[config.mk]
export PLATFORM = ihp-sg13g2
export DESIGN_NAME = sd_cmd_rsp_rx
export DESIGN_NICKNAME = d
export VERILOG_FILES = /design/src/rtl/sd_pkg.sv /design/src/rtl/sd_crc7.sv /design/src/rtl/sd_cmd_rsp_rx.sv
export SDC_FILE = /design/constraint.sdc
export NUM_CORES = 1
export LEC_CHECK = 0
export ABC_AREA = 1
export BUFFER_PORTS_ARGS = -buffer_cell sg13g2_buf_2
export CAP_MARGIN = 20
export CELL_PAD_IN_SITES_DETAIL_PLACEMENT = 1
export CELL_PAD_IN_SITES_GLOBAL_PLACEMENT = 2
export CORE_ASPECT_RATIO = 2
export CORE_MARGIN = 20
export CORE_UTILIZATION = 39
export DETAILED_ROUTE_END_ITERATION = 10
export GPL_TIMING_DRIVEN = 1
export PLACE_DENSITY = 0.84
export SLEW_MARGIN = 5
export SYNTH_ARGS = -nofsm -noshare
export SYNTH_HDL_FRONTEND = slang
export SYNTH_SLANG_ARGS = --single-unit
[constraint.sdc]
create_clock -name clk -period 1.6 [get_ports clk]
set_input_delay 0.16 -clock clk [delete_from_list [all_inputs] [get_ports clk]]
set_output_delay 0.16 -clock clk [all_outputs]
set_load 0.005 [all_outputs]
[src/rtl/sd_pkg.sv]
// -----------------------------------------------------------------------------
// sd_pkg
// Shared definitions for the SD CMD-line blocks.
// Contents:
//   rx_state_t           receiver FSM states
//   SHORT_BITS/LONG_BITS frame lengths (R1/R1b/R3/R6/R7 and R2)
//   CRC7_POLY            x^7 + x^3 + 1 without the implicit x^7 term
//   field offsets        bit positions in card numbering (bit 0 = end bit)
//   crc7_next()          one serial CRC7 step, shared by transmitter and receiver
// -----------------------------------------------------------------------------
package sd_pkg;

    typedef enum logic [1:0] {
        ST_IDLE       = 2'd0,
        ST_WAIT_START = 2'd1,
        ST_SHIFT      = 2'd2,
        ST_CHECK      = 2'd3
    } rx_state_t;

    localparam int SHORT_BITS = 48;
    localparam int LONG_BITS  = 136;

    localparam logic [6:0] CRC7_POLY = 7'h09;

    // Field positions, card numbering (MSB transmitted first, bit 0 = end bit).
    localparam int SHORT_TX_BIT = 46;
    localparam int LONG_TX_BIT  = 134;
    localparam int IDX_LSB      = 40;
    localparam int LONG_IDX_LSB = 128;
    localparam int ARG_LSB      = 8;
    localparam int CRC_LSB      = 1;

    // CRC7 coverage, in transmission order (bit 0 = start bit).
    localparam int SHORT_CRC_LAST = 39;
    localparam int LONG_CRC_FIRST = 8;
    localparam int LONG_CRC_LAST  = 127;

    function automatic logic [6:0] crc7_next(input logic [6:0] crc, input logic din);
        logic fb;
        fb = din ^ crc[6];
        return {crc[5:0], 1'b0} ^ (fb ? CRC7_POLY : 7'h00);
    endfunction

endpackage

[src/rtl/sd_crc7.sv]
// -----------------------------------------------------------------------------
// sd_crc7
// Serial CRC7 (G = x^7 + x^3 + 1), one bit per clock, MSB first.
// Ports:
//   clk    clock
//   reset  asynchronous active-low reset
//   clr    synchronous clear (wins over en)
//   en     fold din into the CRC this cycle
//   din    serial data bit
//   crc    current CRC remainder
// -----------------------------------------------------------------------------
module sd_crc7 (
    input  logic       clk,
    input  logic       reset,
    input  logic       clr,
    input  logic       en,
    input  logic       din,
    output logic [6:0] crc
);
    import sd_pkg::*;

    // NOTE: sequential state uses non-blocking assignments so every flop
    // samples the pre-edge value regardless of block ordering.
    always_ff @(posedge clk or negedge reset) begin
        if (!reset) begin
            crc <= 7'h00;
        end else if (clr) begin
            crc <= 7'h00;
        end else if (en) begin
            crc <= crc7_next(crc, din);
        end
    end

endmodule

[src/rtl/sd_cmd_rsp_rx.sv]
// -----------------------------------------------------------------------------
// sd_cmd_rsp_rx
// Receive side of the SD CMD line: waits for a start bit after arm, shifts in
// a 48-bit or 136-bit response, checks transmission/end bits and CRC7, and
// presents index, argument and R2 payload with a one-cycle done pulse.
// Ports:
//   clk, reset        clock; asynchronous active-low reset
//   cmd_in            synchronised CMD line (idles high)
//   rsp_arm           one-cycle pulse starting a reception (ignored when busy)
//   rsp_long          136-bit R2 frame, sampled with rsp_arm
//   rsp_nocrc         skip the CRC compare (R3), sampled with rsp_arm
//   rsp_busy          high from arm until done
//   rsp_done          one-cycle pulse at frame end or timeout
//   rsp_timeout       no start bit within NCR_MAX cycles (valid with done)
//   rsp_crc_err       CRC7 mismatch (valid with done)
//   rsp_frm_err       transmission bit != 0 or end bit != 1 (valid with done)
//   rsp_index         command index field (6'h3F for R2/R3)
//   rsp_arg           short-frame bits [39:8]
//   rsp_lng           R2 bits [127:1], bit 0 forced 0
// -----------------------------------------------------------------------------
module sd_cmd_rsp_rx #(
    parameter int NCR_MAX    = 64,
    parameter int LONG_BITS  = sd_pkg::LONG_BITS,
    parameter int SHORT_BITS = sd_pkg::SHORT_BITS
) (
    input  logic         clk,
    input  logic         reset,
    input  logic         cmd_in,
    input  logic         rsp_arm,
    input  logic         rsp_long,
    input  logic         rsp_nocrc,
    output logic         rsp_busy,
    output logic         rsp_done,
    output logic         rsp_timeout,
    output logic         rsp_crc_err,
    output logic         rsp_frm_err,
    output logic [5:0]   rsp_index,
    output logic [31:0]  rsp_arg,
    output logic [127:0] rsp_lng
);
    import sd_pkg::*;

    localparam int WAIT_W = $clog2(NCR_MAX + 1);

    rx_state_t          state;
    logic               long_q;
    logic               nocrc_q;
    logic [7:0]         bit_cnt;
    logic [WAIT_W-1:0]  wait_cnt;
    // The start bit is never needed once the frame is complete, so the
    // register is one bit short of a long frame; it simply shifts out.
    logic [LONG_BITS-2:0] sr;
    logic [6:0]         crc;

    logic       crc_clr;
    logic       crc_en;
    logic       in_window;
    logic       last_bit;
    logic       rx_tx_bit;
    logic [5:0] rx_index;
    logic [6:0] rx_crc;

    // NOTE: every signal assigned here gets a value before any condition,
    // otherwise the tool infers a latch to hold it.
    always_comb begin
        crc_clr   = (state == ST_WAIT_START) && !cmd_in;
        in_window = long_q ? (bit_cnt >= 8'(LONG_CRC_FIRST) && bit_cnt <= 8'(LONG_CRC_LAST))
                           : (bit_cnt <= 8'(SHORT_CRC_LAST));
        crc_en    = (state == ST_SHIFT) && in_window;
        last_bit  = bit_cnt == (long_q ? 8'(LONG_BITS - 1) : 8'(SHORT_BITS - 1));
        rx_tx_bit = long_q ? sr[LONG_TX_BIT] : sr[SHORT_TX_BIT];
        rx_index  = long_q ? sr[LONG_IDX_LSB +: 6] : sr[IDX_LSB +: 6];
        rx_crc    = sr[CRC_LSB +: 7];
    end

    sd_crc7 u_crc7 (
        .clk   (clk),
        .reset (reset),
        .clr   (crc_clr),
        .en    (crc_en),
        .din   (cmd_in),
        .crc   (crc)
    );

    assign rsp_busy = (state != ST_IDLE);

    // NOTE: the frame shift register is reset like the control state; it is
    // flop-based, and a defined value keeps outputs clean after an aborted frame.
    always_ff @(posedge clk or negedge reset) begin
        if (!reset) begin
            state       <= ST_IDLE;
            long_q      <= 1'b0;
            nocrc_q     <= 1'b0;
            bit_cnt     <= 8'd0;
            wait_cnt    <= '0;
            sr          <= '0;
            rsp_done    <= 1'b0;
            rsp_timeout <= 1'b0;
            rsp_crc_err <= 1'b0;
            rsp_frm_err <= 1'b0;
            rsp_index   <= 6'd0;
            rsp_arg     <= 32'd0;
            rsp_lng     <= 128'd0;
        end else begin
            rsp_done <= 1'b0;
            case (state)
                ST_IDLE: begin
                    if (rsp_arm) begin
                        long_q      <= rsp_long;
                        nocrc_q     <= rsp_nocrc;
                        wait_cnt    <= '0;
                        sr          <= '0;
                        rsp_timeout <= 1'b0;
                        rsp_crc_err <= 1'b0;
                        rsp_frm_err <= 1'b0;
                        rsp_index   <= 6'd0;
                        rsp_arg     <= 32'd0;
                        rsp_lng     <= 128'd0;
                        state       <= ST_WAIT_START;
                    end
                end
                ST_WAIT_START: begin
                    // Start bit is tested first so it wins on the last wait cycle.
                    if (!cmd_in) begin
                        bit_cnt <= 8'd1;
                        sr      <= {sr[LONG_BITS-3:0], cmd_in};
                        state   <= ST_SHIFT;
                    end else begin
                        wait_cnt <= wait_cnt + 1'b1;
                        if (wait_cnt == WAIT_W'(NCR_MAX - 1)) begin
                            rsp_timeout <= 1'b1;
                            state       <= ST_CHECK;
                        end
                    end
                end
                ST_SHIFT: begin
                    sr      <= {sr[LONG_BITS-3:0], cmd_in};
                    bit_cnt <= bit_cnt + 8'd1;
                    if (last_bit) begin
                        state <= ST_CHECK;
                    end
                end
                ST_CHECK: begin
                    rsp_crc_err <= !nocrc_q && !rsp_timeout && (crc != rx_crc);
                    rsp_frm_err <= !rsp_timeout && (rx_tx_bit || !sr[0]);
                    rsp_index   <= rx_index;
                    if (long_q) begin
                        rsp_lng <= {sr[127:1], 1'b0};
                    end else begin
                        rsp_arg <= sr[ARG_LSB +: 32];
                    end
                    rsp_done <= 1'b1;
                    state    <= ST_IDLE;
                end
                default: state <= ST_IDLE;
            endcase
        end
    end

endmodule

## Yosys cells after proc, flatten, opt, wreduce, memory -nomap -nowiden

Cells that the tools add are included.

| word-level totals | value |
|---|---|
| register bits | 331 |
| input bits | 6 |
| output and inout port bits | 171 |
| word-level logic and storage cells | 97 |

| operators by class | value |
|---|---|
| add/sub/neg operators | 2 |
| $lt $le $gt $ge | 3 |
| eq/ne operators | 14 |
| muxes and demuxes | 35 |
| bitwise gates (word level) | 2 |
| reduce and logical (&&, ||, !) cells | 27 |

Operators by type and width:

| operator | number |
|---|---|
| case mux 135 bit (3 select lines) | 1 |
| 2-to-1 mux 135 bit | 2 |
| 2-to-1 mux 128 bit | 2 |
| case mux 128 bit (2 select lines) | 1 |
| 2-to-1 mux 32 bit | 2 |
| case mux 32 bit (2 select lines) | 1 |
| 2-to-1 mux 7 bit | 4 |
| 2-to-1 mux 8 bit | 2 |
| case mux 8 bit (2 select lines) | 1 |
| AND reduction 3 bit | 5 |
| case mux 7 bit (2 select lines) | 1 |
| 2-to-1 mux 6 bit | 2 |
| != test 2 bit, second input constant | 6 |
| case mux 6 bit (2 select lines) | 1 |
| nonzero test 2 bit | 5 |
| adder 8 x 1 -> 8 bit, second input constant | 1 |
| == test 8 bit | 1 |
| greater-or-equal comparator 8 x 4 -> 1 bit, second input constant | 1 |
| less-or-equal comparator 8 x 6 -> 1 bit, second input constant | 1 |
| less-or-equal comparator 8 x 7 -> 1 bit, second input constant | 1 |
| 2-to-1 mux 2 bit | 4 |
| case mux 2 bit (4 select lines) | 1 |
| adder 7 x 1 -> 7 bit, second input constant | 1 |
| == test 7 x 6 -> 1 bit, second input constant | 1 |
| other kinds (17) | 35 |

## Logic depth before layout (Yosys ltp)

Gate-level depths: netlist (run 1).

| logic depth | value |
|---|---|
| depth in word-level cells | 6 |
| mapped depth | 11 |
| mapped depth without buffers | 9 |

## Cells and area by module

A second synthesis (run 1) with hierarchy kept.

| unflattened totals | value |
|---|---|
| cell total of the unflattened synthesis | 1488 |
| area total of the unflattened synthesis | 25553.7 µm² |

By module, submodules not included:

| module | times used | cells each | area each (µm²) | sequential area each (µm²) |
|---|---|---|---|---|
| sd_cmd_rsp_rx | 1 | 1452 | 24989.5 | 15823.4 |
| sd_crc7 | 1 | 36 | 564.3 | 342.9 |

## Worst setup path after synthesis (run 1)

No wires, ideal clock.

| timing | value |
|---|---|
| kind | reg2reg |
| from | reg state[0] |
| to | reg rsp_lng[100] |
| library setup time | 0.121 ns |
| data arrival time | 0.975 ns |
| required time | 1.479 ns |
| path slack | 0.504 ns |
| cell stages (with the launch flop) | 11 |
| path buffers | 3 |
| period minus slack after synthesis | 1.096 ns |
| path through | dfrbpq_1 -> nor2_2 -> inv_2 -> nand2_2 -> nor2_2 -> inv_4 -> nor2_1 -> buf_4 -> buf_8 -> buf_4 -> o21ai_1 |

| on the way | value |
|---|---|
| longest elaborated chain between the ends | 3 |
| elaborated cells between the ends (all ways) | 7 |
| classes of those cells | 3 x eq/ne; 1 x mux; 3 x reduce/logical |

Ends and longest elaborated chain:

| element | line | source |
|---|---|---|
| start: declaration | sd_cmd_rsp_rx.sv:45 | `rx_state_t state;` |
| start signal: assignment | sd_cmd_rsp_rx.sv:91 | `state <= ST_IDLE;` |
| start signal: assignment | sd_cmd_rsp_rx.sv:119 | `state <= ST_WAIT_START;` |
| start signal: assignment | sd_cmd_rsp_rx.sv:127 | `state <= ST_SHIFT;` |
| == test 2 bit or logical NOT 2 bit (tied branches) | sd_cmd_rsp_rx.sv:106 | `case (state)` |
| != test 2 bit (no line) or nonzero test 2 bit (tied branches) | n/a |  |
| AND reduction 3 bit (no line) | n/a |  |
| end signal: assignment | sd_cmd_rsp_rx.sv:148 | `rsp_lng <= {sr[127:1], 1'b0};` |
| end: declaration | sd_cmd_rsp_rx.sv:39 | `output logic [127:0] rsp_lng` |

Parallel ways exist; a longest one is shown, timed or not.
A chain may end at the register's enable or synchronous reset.

## Worst setup path after layout (run 1)

| timing | value |
|---|---|
| from | reg state[0] |
| to | reg rsp_arg[11] |

| on the way | value |
|---|---|
| longest elaborated chain between the ends | 3 |
| elaborated cells between the ends (all ways) | 7 |
| classes of those cells | 3 x eq/ne; 1 x mux; 3 x reduce/logical |

Ends and longest elaborated chain:

| element | line | source |
|---|---|---|
| == test 2 bit or logical NOT 2 bit (tied branches) | sd_cmd_rsp_rx.sv:106 |  |
| != test 2 bit (no line) or nonzero test 2 bit (tied branches) | n/a |  |
| AND reduction 3 bit (no line) | n/a |  |
| end signal: assignment | sd_cmd_rsp_rx.sv:150 | `rsp_arg <= sr[ARG_LSB +: 32];` |
| end: declaration | sd_cmd_rsp_rx.sv:38 | `output logic [31:0] rsp_arg,` |

Parallel ways exist; a longest one is shown, timed or not.

==> impl_metrics.toml, run 1 <==
[run_status]
status = "finished clean"

[worst_setup_path]
slowest_delay_ps = 240
reg2reg_slack_ps = 140
path_buf_inv = 5
required_ps = 1740
critPathLaunchType = "flip-flop"
slowest_stage = "dfrbpq_1"
crit_chain = "nor2_2 > inv_2 > nand2_2 > nor2_2 > inv_4 > nor2_1 > buf_8 > buf_2 > buf_1 > nand3_1 > o21ai_1"
arrival_ps = 1600
cpMostUsedCell = "nor2_2"
crit_path_max_fanout = 8
crit_type = "flip-flop to flip-flop"
path_delay_family = "simple AND/OR/NAND/NOR gates"
reg2reg_to = "rsp_arg[11]"
r2r-start = "state[0]"
ff2ff_path_depth = 11
end_kind = "flip-flop"

[timing]
hold_violations = 0
clock_skew_ps = 9.80
worstMarginPinSlew_ps = 272
tns_ps = 0
fin_crit_ps = 1460
rsz0062_at_grt = "no"
period_share = 0.914
worst_slack_ps = 137
drv_fanout = 0
slew_violations = 0
setup_viol = 0
fmax_ghz = 0.683
slew_headroom = 0.892

[floorplanning]
die_area_um2 = 88000
die_h_um = 400
rows = 94
n_tap_cell = 0
dieWidth_um = 220
pin_count = 177
core_area_um2 = 63800
start_util = 0.396

[clocking]
ctsHoldBuffers = 0
cts_root_buf = "buf_16"
htree_levels = 3
cts_buffers = 51
cts_setup_buffers = 0
cts_num_sinks = 330
clk_latency_ps = 280
path_clk_slew_ps = 20
cts_buffer_depth = 3
cts_resized = 0
cts_tree = "done"

[finish]
fin_nets = 1861
syn_to_final_growth_pct = 21.1
multi_input_area_um2 = 6500
fin_area_um2 = 30600
finish.utilization = 0.479
ff_latch_area_um2 = 16200
antenna_cells = 0
fill_cells = 4282
layout-drive-gt1-share = 0.163

[min_path]
hold_class = "input pin to flip-flop"
min_to = "nocrc_q"
hp-start = "rsp_nocrc"
hold_depth = 2

[detailed_routing]
firstDrtPassIters = 4
route.vias.total = 10800
routed_wl_um = 53800
wl_per_cell_um = 28.9
ant_nets = 0
drcViolationCount = 0
avgViaCountPerCell = 5.82
drtIter0Drc = 462

[synth]
yosys_warnings = 1
ys_seq_elements = 330
synth_cells = 1489
syn-num-nets = 1495
ys.flop_type = "dfrbpq_1"
avgSynthCellArea_um2 = 17.0
ys_types = 26
yosysSeqAreaShare = 0.640
synth.cell_area_um2 = 25300

[placed_design]
dpl_cell_area_um2 = 27900
place.gp.congestion = 0.533
port_buffers = 175
dp_slack_ps = 30.5
dp_hpwl_um = 41400

[global_route]
grt_pass1_vias = 11500
antenna_found_initial = 0
grt_usage = 0.0813
grt_max_degree = 9
grt_pass1_wl_um = 82800
gr-total-overflow = 0

[pwr]
p_per_area_nw_per_um2 = 797
leakage_uw = 2.08
finalPower_uw = 24400
ir_drop_uv = 15000

[job]
max_cap_violations = 0
## per-layer routing
layer	vias to the layer above	share of wire	routed length [um]	track usage
Metal4	0	0.020	1060	0.00104
Metal5	-	0	0	0
Metal3	124	0.41	22000	0.117
Metal2	4986	0.57	30800	0.218
Metal1	5722	-	-	-
## cell usage after synthesis (3+ instances only)
library cell  count  area [um^2]
dfrbpq_1        330        16200
inv_1           320         1740
o21ai_1         306         2780
nand3_1         182         1650
nand2_1         180         1310
buf_2            48          435
buf_1            32          232
nor2_1           20          145
a21oi_1          12          109
nor3_1           10         90.7
buf_4             6         87.1
xor2_1            6         87.1
a22oi_1           5         54.2
nand2b_1          5         45.4
nand4_1           4         43.5
buf_8             3         70.8
inv_2             3         21.8
nand2_2           3         32.7
nor2_2            3         32.7
nor2b_1           3         27.2
xnor2_1           3         43.5
## cell usage in the layout (no fill, tap or decap), drive strengths merged, types with 6 or more instances in the layout
cell type,netlist,layout
nor3,11,11
nor2,23,23
o21ai,306,306
a21oi,12,12
buf,89,460
nand3,182,182
dfrbpq,330,330
inv,324,324
nand2,183,183
xor2,6,6
## worst max path at each step
stage | from | end | slack, ps | cells past startpoint
CTS | state[0] | sr[107] | 30 | 10
finish | state[0] | rsp_arg[11] | 140 | 11
floorplan | state[0] | rsp_lng[100] | 500 | 10
global placement | state[0] | rsp_arg[11] | 260 | 11
detailed placement | state[0] | sr[107] | 30 | 10
global route | state[0] | sr[105] | 10 | 10
## cell families (layout without fill, tap and decap cells)
group,count (synthesis),in the layout,share of synthesized area
buf+inv,413,784,0.103
simple gates,412,412,0.135
flops,330,330,0.640
compound gates,323,323,0.116
xor+xnor,9,9,0.00517
other cells,1,1,0.000287
mux,1,1,0.000718
## worst reg2reg max path, stage by stage, from the launching register on
cell	delay [ps]
dfrbpq_1	240
nor2_2	70
inv_2	50
nand2_2	100
nor2_2	120
inv_4	50
nor2_1	130
buf_8	120
buf_2	110
buf_1	170
nand3_1	110
o21ai_1	60
## power breakdown
| part | switching [uW] | internal, uW |
|---|---|---|
| clock | 2490 | 5260 |
| sequential | 168 | 11600 |
| combinational | 3380 | 1460 |
| total | 6040 | 18300 |
## area by class of cell
type                            instances  area share
Tie cell                                1    0.000237
Timing Repair Buffer                  402       0.115
Multi-Input combinational cell        745       0.212
Sequential cell                       330       0.529
Clock buffer                           58      0.0860
Inverter                              324      0.0580
## per-stage QoR
step                instances  hold WS [ps]
floorplan                1489           257
global placement         1799           277
detailed placement       1802           278
CTS                      1860          26.8
global route             1860          24.7
finish                   1860          80.1
## sequential cells by signal (all words and copies together) (netlist names)
| register | count |
|---|---|
| u_crc7.crc | 7 |
| sr | 135 |
| long_q | 1 |
| rsp_lng | 127 |
| rsp_index | 6 |
| rsp_done | 1 |
| state | 2 |
| bit_cnt | 8 |
| wait_cnt | 7 |
| nocrc_q | 1 |
| rsp_arg | 32 |
| rsp_crc_err | 1 |
| rsp_timeout | 1 |
| rsp_frm_err | 1 |
Note: power is estimated with default switching activity, not from simulation.
==> inputs of run 2 (changes only) <==
- PLACE_DENSITY: 0.84 -> not set
- PLACE_DENSITY_LB_ADDON: not set -> 0.3
==> run 2 against run 1 <==
Die area unchanged. Non-clock buffer count is 2 lower. Worst setup slack better by 31 ps. Flip-flop and latch count did not move. Largest cell class unchanged. Clock skew shrank 4.3 ps. Largest power group unchanged.
==> impl_metrics.toml, run 2 (synthesis results as in run 1) <==
[run_status]
status = "finished clean"

[placed_design]
dp_hpwl_um = 41000
dpl.cell_count = 1800
dp_slack_ps = 173
place.gp.congestion = 0.516
port_buffers = 175

[global_route]
grt_pass1_wl_um = 82500
grt_pass1_vias = 11700
gr-total-overflow = 0
grt_usage = 0.0806
grt_max_degree = 9
antenna_found_initial = 0

[timing]
fin_crit_ps = 1430
slew_violations = 0
rsz0062_at_grt = "no"
worstMarginPinSlew_ps = 276
hold_violations = 0
drv_fanout = 0
tns_ps = 0
period_share = 0.895
setup_viol = 0
worst_slack_ps = 167
fmax_ghz = 0.698
slew_headroom = 0.890
clock_skew_ps = 5.53

[detailed_routing]
wl_per_cell_um = 28.4
wl_metal4_um = 370
route.vias.total = 10600
drcViolationCount = 0
dr_wl_metal3_um = 22100
routedLengthmetal2_um = 30300
avgViaCountPerCell = 5.72
ant_nets = 0
routed_wl_um = 52700
firstDrtPassIters = 4
drtIter0Drc = 435

[finish]
largest_reg_flops = 135
regMostFlops = "sr"
finish.utilization = 0.480
fill_cells = 4246
mostFrequentLayoutCells = "dfrbpq_1, inv_1, o21ai_1, buf_2, nand3_1"
final_common_cell = "dfrbpq_1"
antenna_cells = 0
instances_no_fill = 1858
fin_nets = 1859
syn_to_final_growth_pct = 21.1
top_regs = "sr: 135 flops, rsp_lng: 127 flops, rsp_arg: 32 flops"
layout-drive-gt1-share = 0.156

[worst_setup_path]
arrival_ps = 1560
required_ps = 1730
end_kind = "flip-flop"
crit_type = "flip-flop to flip-flop"
crit_path_max_fanout = 8
critPathLaunchType = "flip-flop"

[clocking]
path_clk_slew_ps = 30
ctsHoldBuffers = 0
cts_buffers = 51
cts_buffer_depth = 3
cts_setup_buffers = 0
cts_tree = "done"
cts_root_buf = "buf_16"
clk_latency_ps = 270
cts_num_sinks = 330
htree_levels = 3
cts_resized = 0

[floorplanning]
n_tap_cell = 0
die_area_um2 = 88000
core_area_um2 = 63800
die_h_um = 400
dieWidth_um = 220
pin_count = 177
start_util = 0.396
rows = 94

[pwr]
finalPower_uw = 24300
leakage_uw = 2.09
ir_drop_uv = 17300
p_per_area_nw_per_um2 = 795

[job]
max_cap_violations = 0

[min_path]
hold_class = "input pin to flip-flop"
-- run 2: cell types whose count changed in the layout (fill, tap and decap cells not counted) --
cell,change
buf_8,+3
buf_2,-20
nor3_1,+1
buf_1,+11
nor3_2,-1
buf_4,+4
-- run 2: per-layer routing --
| metal | track usage | vias to the layer above | share of wire |
|---|---|---|---|
| Metal1 | - | 5722 | - |
| Metal2 | 0.214 | 4847 | 0.57 |
| Metal3 | 0.119 | 55 | 0.42 |
| Metal4 | 0 | 0 | 0.0070 |
| Metal5 | 0 | - | 0 |
-- run 2: final cells by class --
| cell class | instances | area, um^2 | area share |
|---|---|---|---|
| Sequential cell | 330 | 16200 | 0.528 |
| Inverter | 324 | 1770 | 0.0580 |
| Clock buffer | 58 | 2630 | 0.0860 |
| Tie cell | 1 | 7.26 | 0.000237 |
| Multi-Input combinational cell | 745 | 6490 | 0.212 |
| Timing Repair Buffer | 400 | 3530 | 0.115 |
-- run 2: worst max-delay path, cell delays in order, from the launching register on --
cell      delay (ps)
dfrbpq_1         230
nand2_1          140
nand2_2           70
buf_2            170
buf_1            170
buf_1            150
buf_1            170
nand3_1          130
o21ai_1           70
-- run 2: report_power, final --
| part | internal, uW | switching (uW) |
|---|---|---|
| clock | 5260 | 2500 |
| combinational | 1460 | 3350 |
| sequential | 11600 | 166 |
| total | 18300 | 6010 |
-- run 2: path summary, 6_finish.rpt --
kind                             startpoint      endpoint  slack, ps  cells after the start
min in group asynchronous             reset   rsp_lng[62]        240                      2
max in group asynchronous             reset  rsp_lng[105]        840                      4
worst min-delay path               rsp_long        long_q         60                      3
worst max-delay path               state[0]       sr[114]        170                      8
worst min register to register  wait_cnt[4]   wait_cnt[4]        290                      2
worst max register to register     state[0]       sr[114]        170                      8
-- run 2: per-stage QoR --
stage               cell area [um^2]  hold WS, ps
CTS                            30600         14.7
finish                         30600         58.8
global placement               28000          280
global route                   30600         19.3
detailed placement             28000          285
floorplan                      25300          257
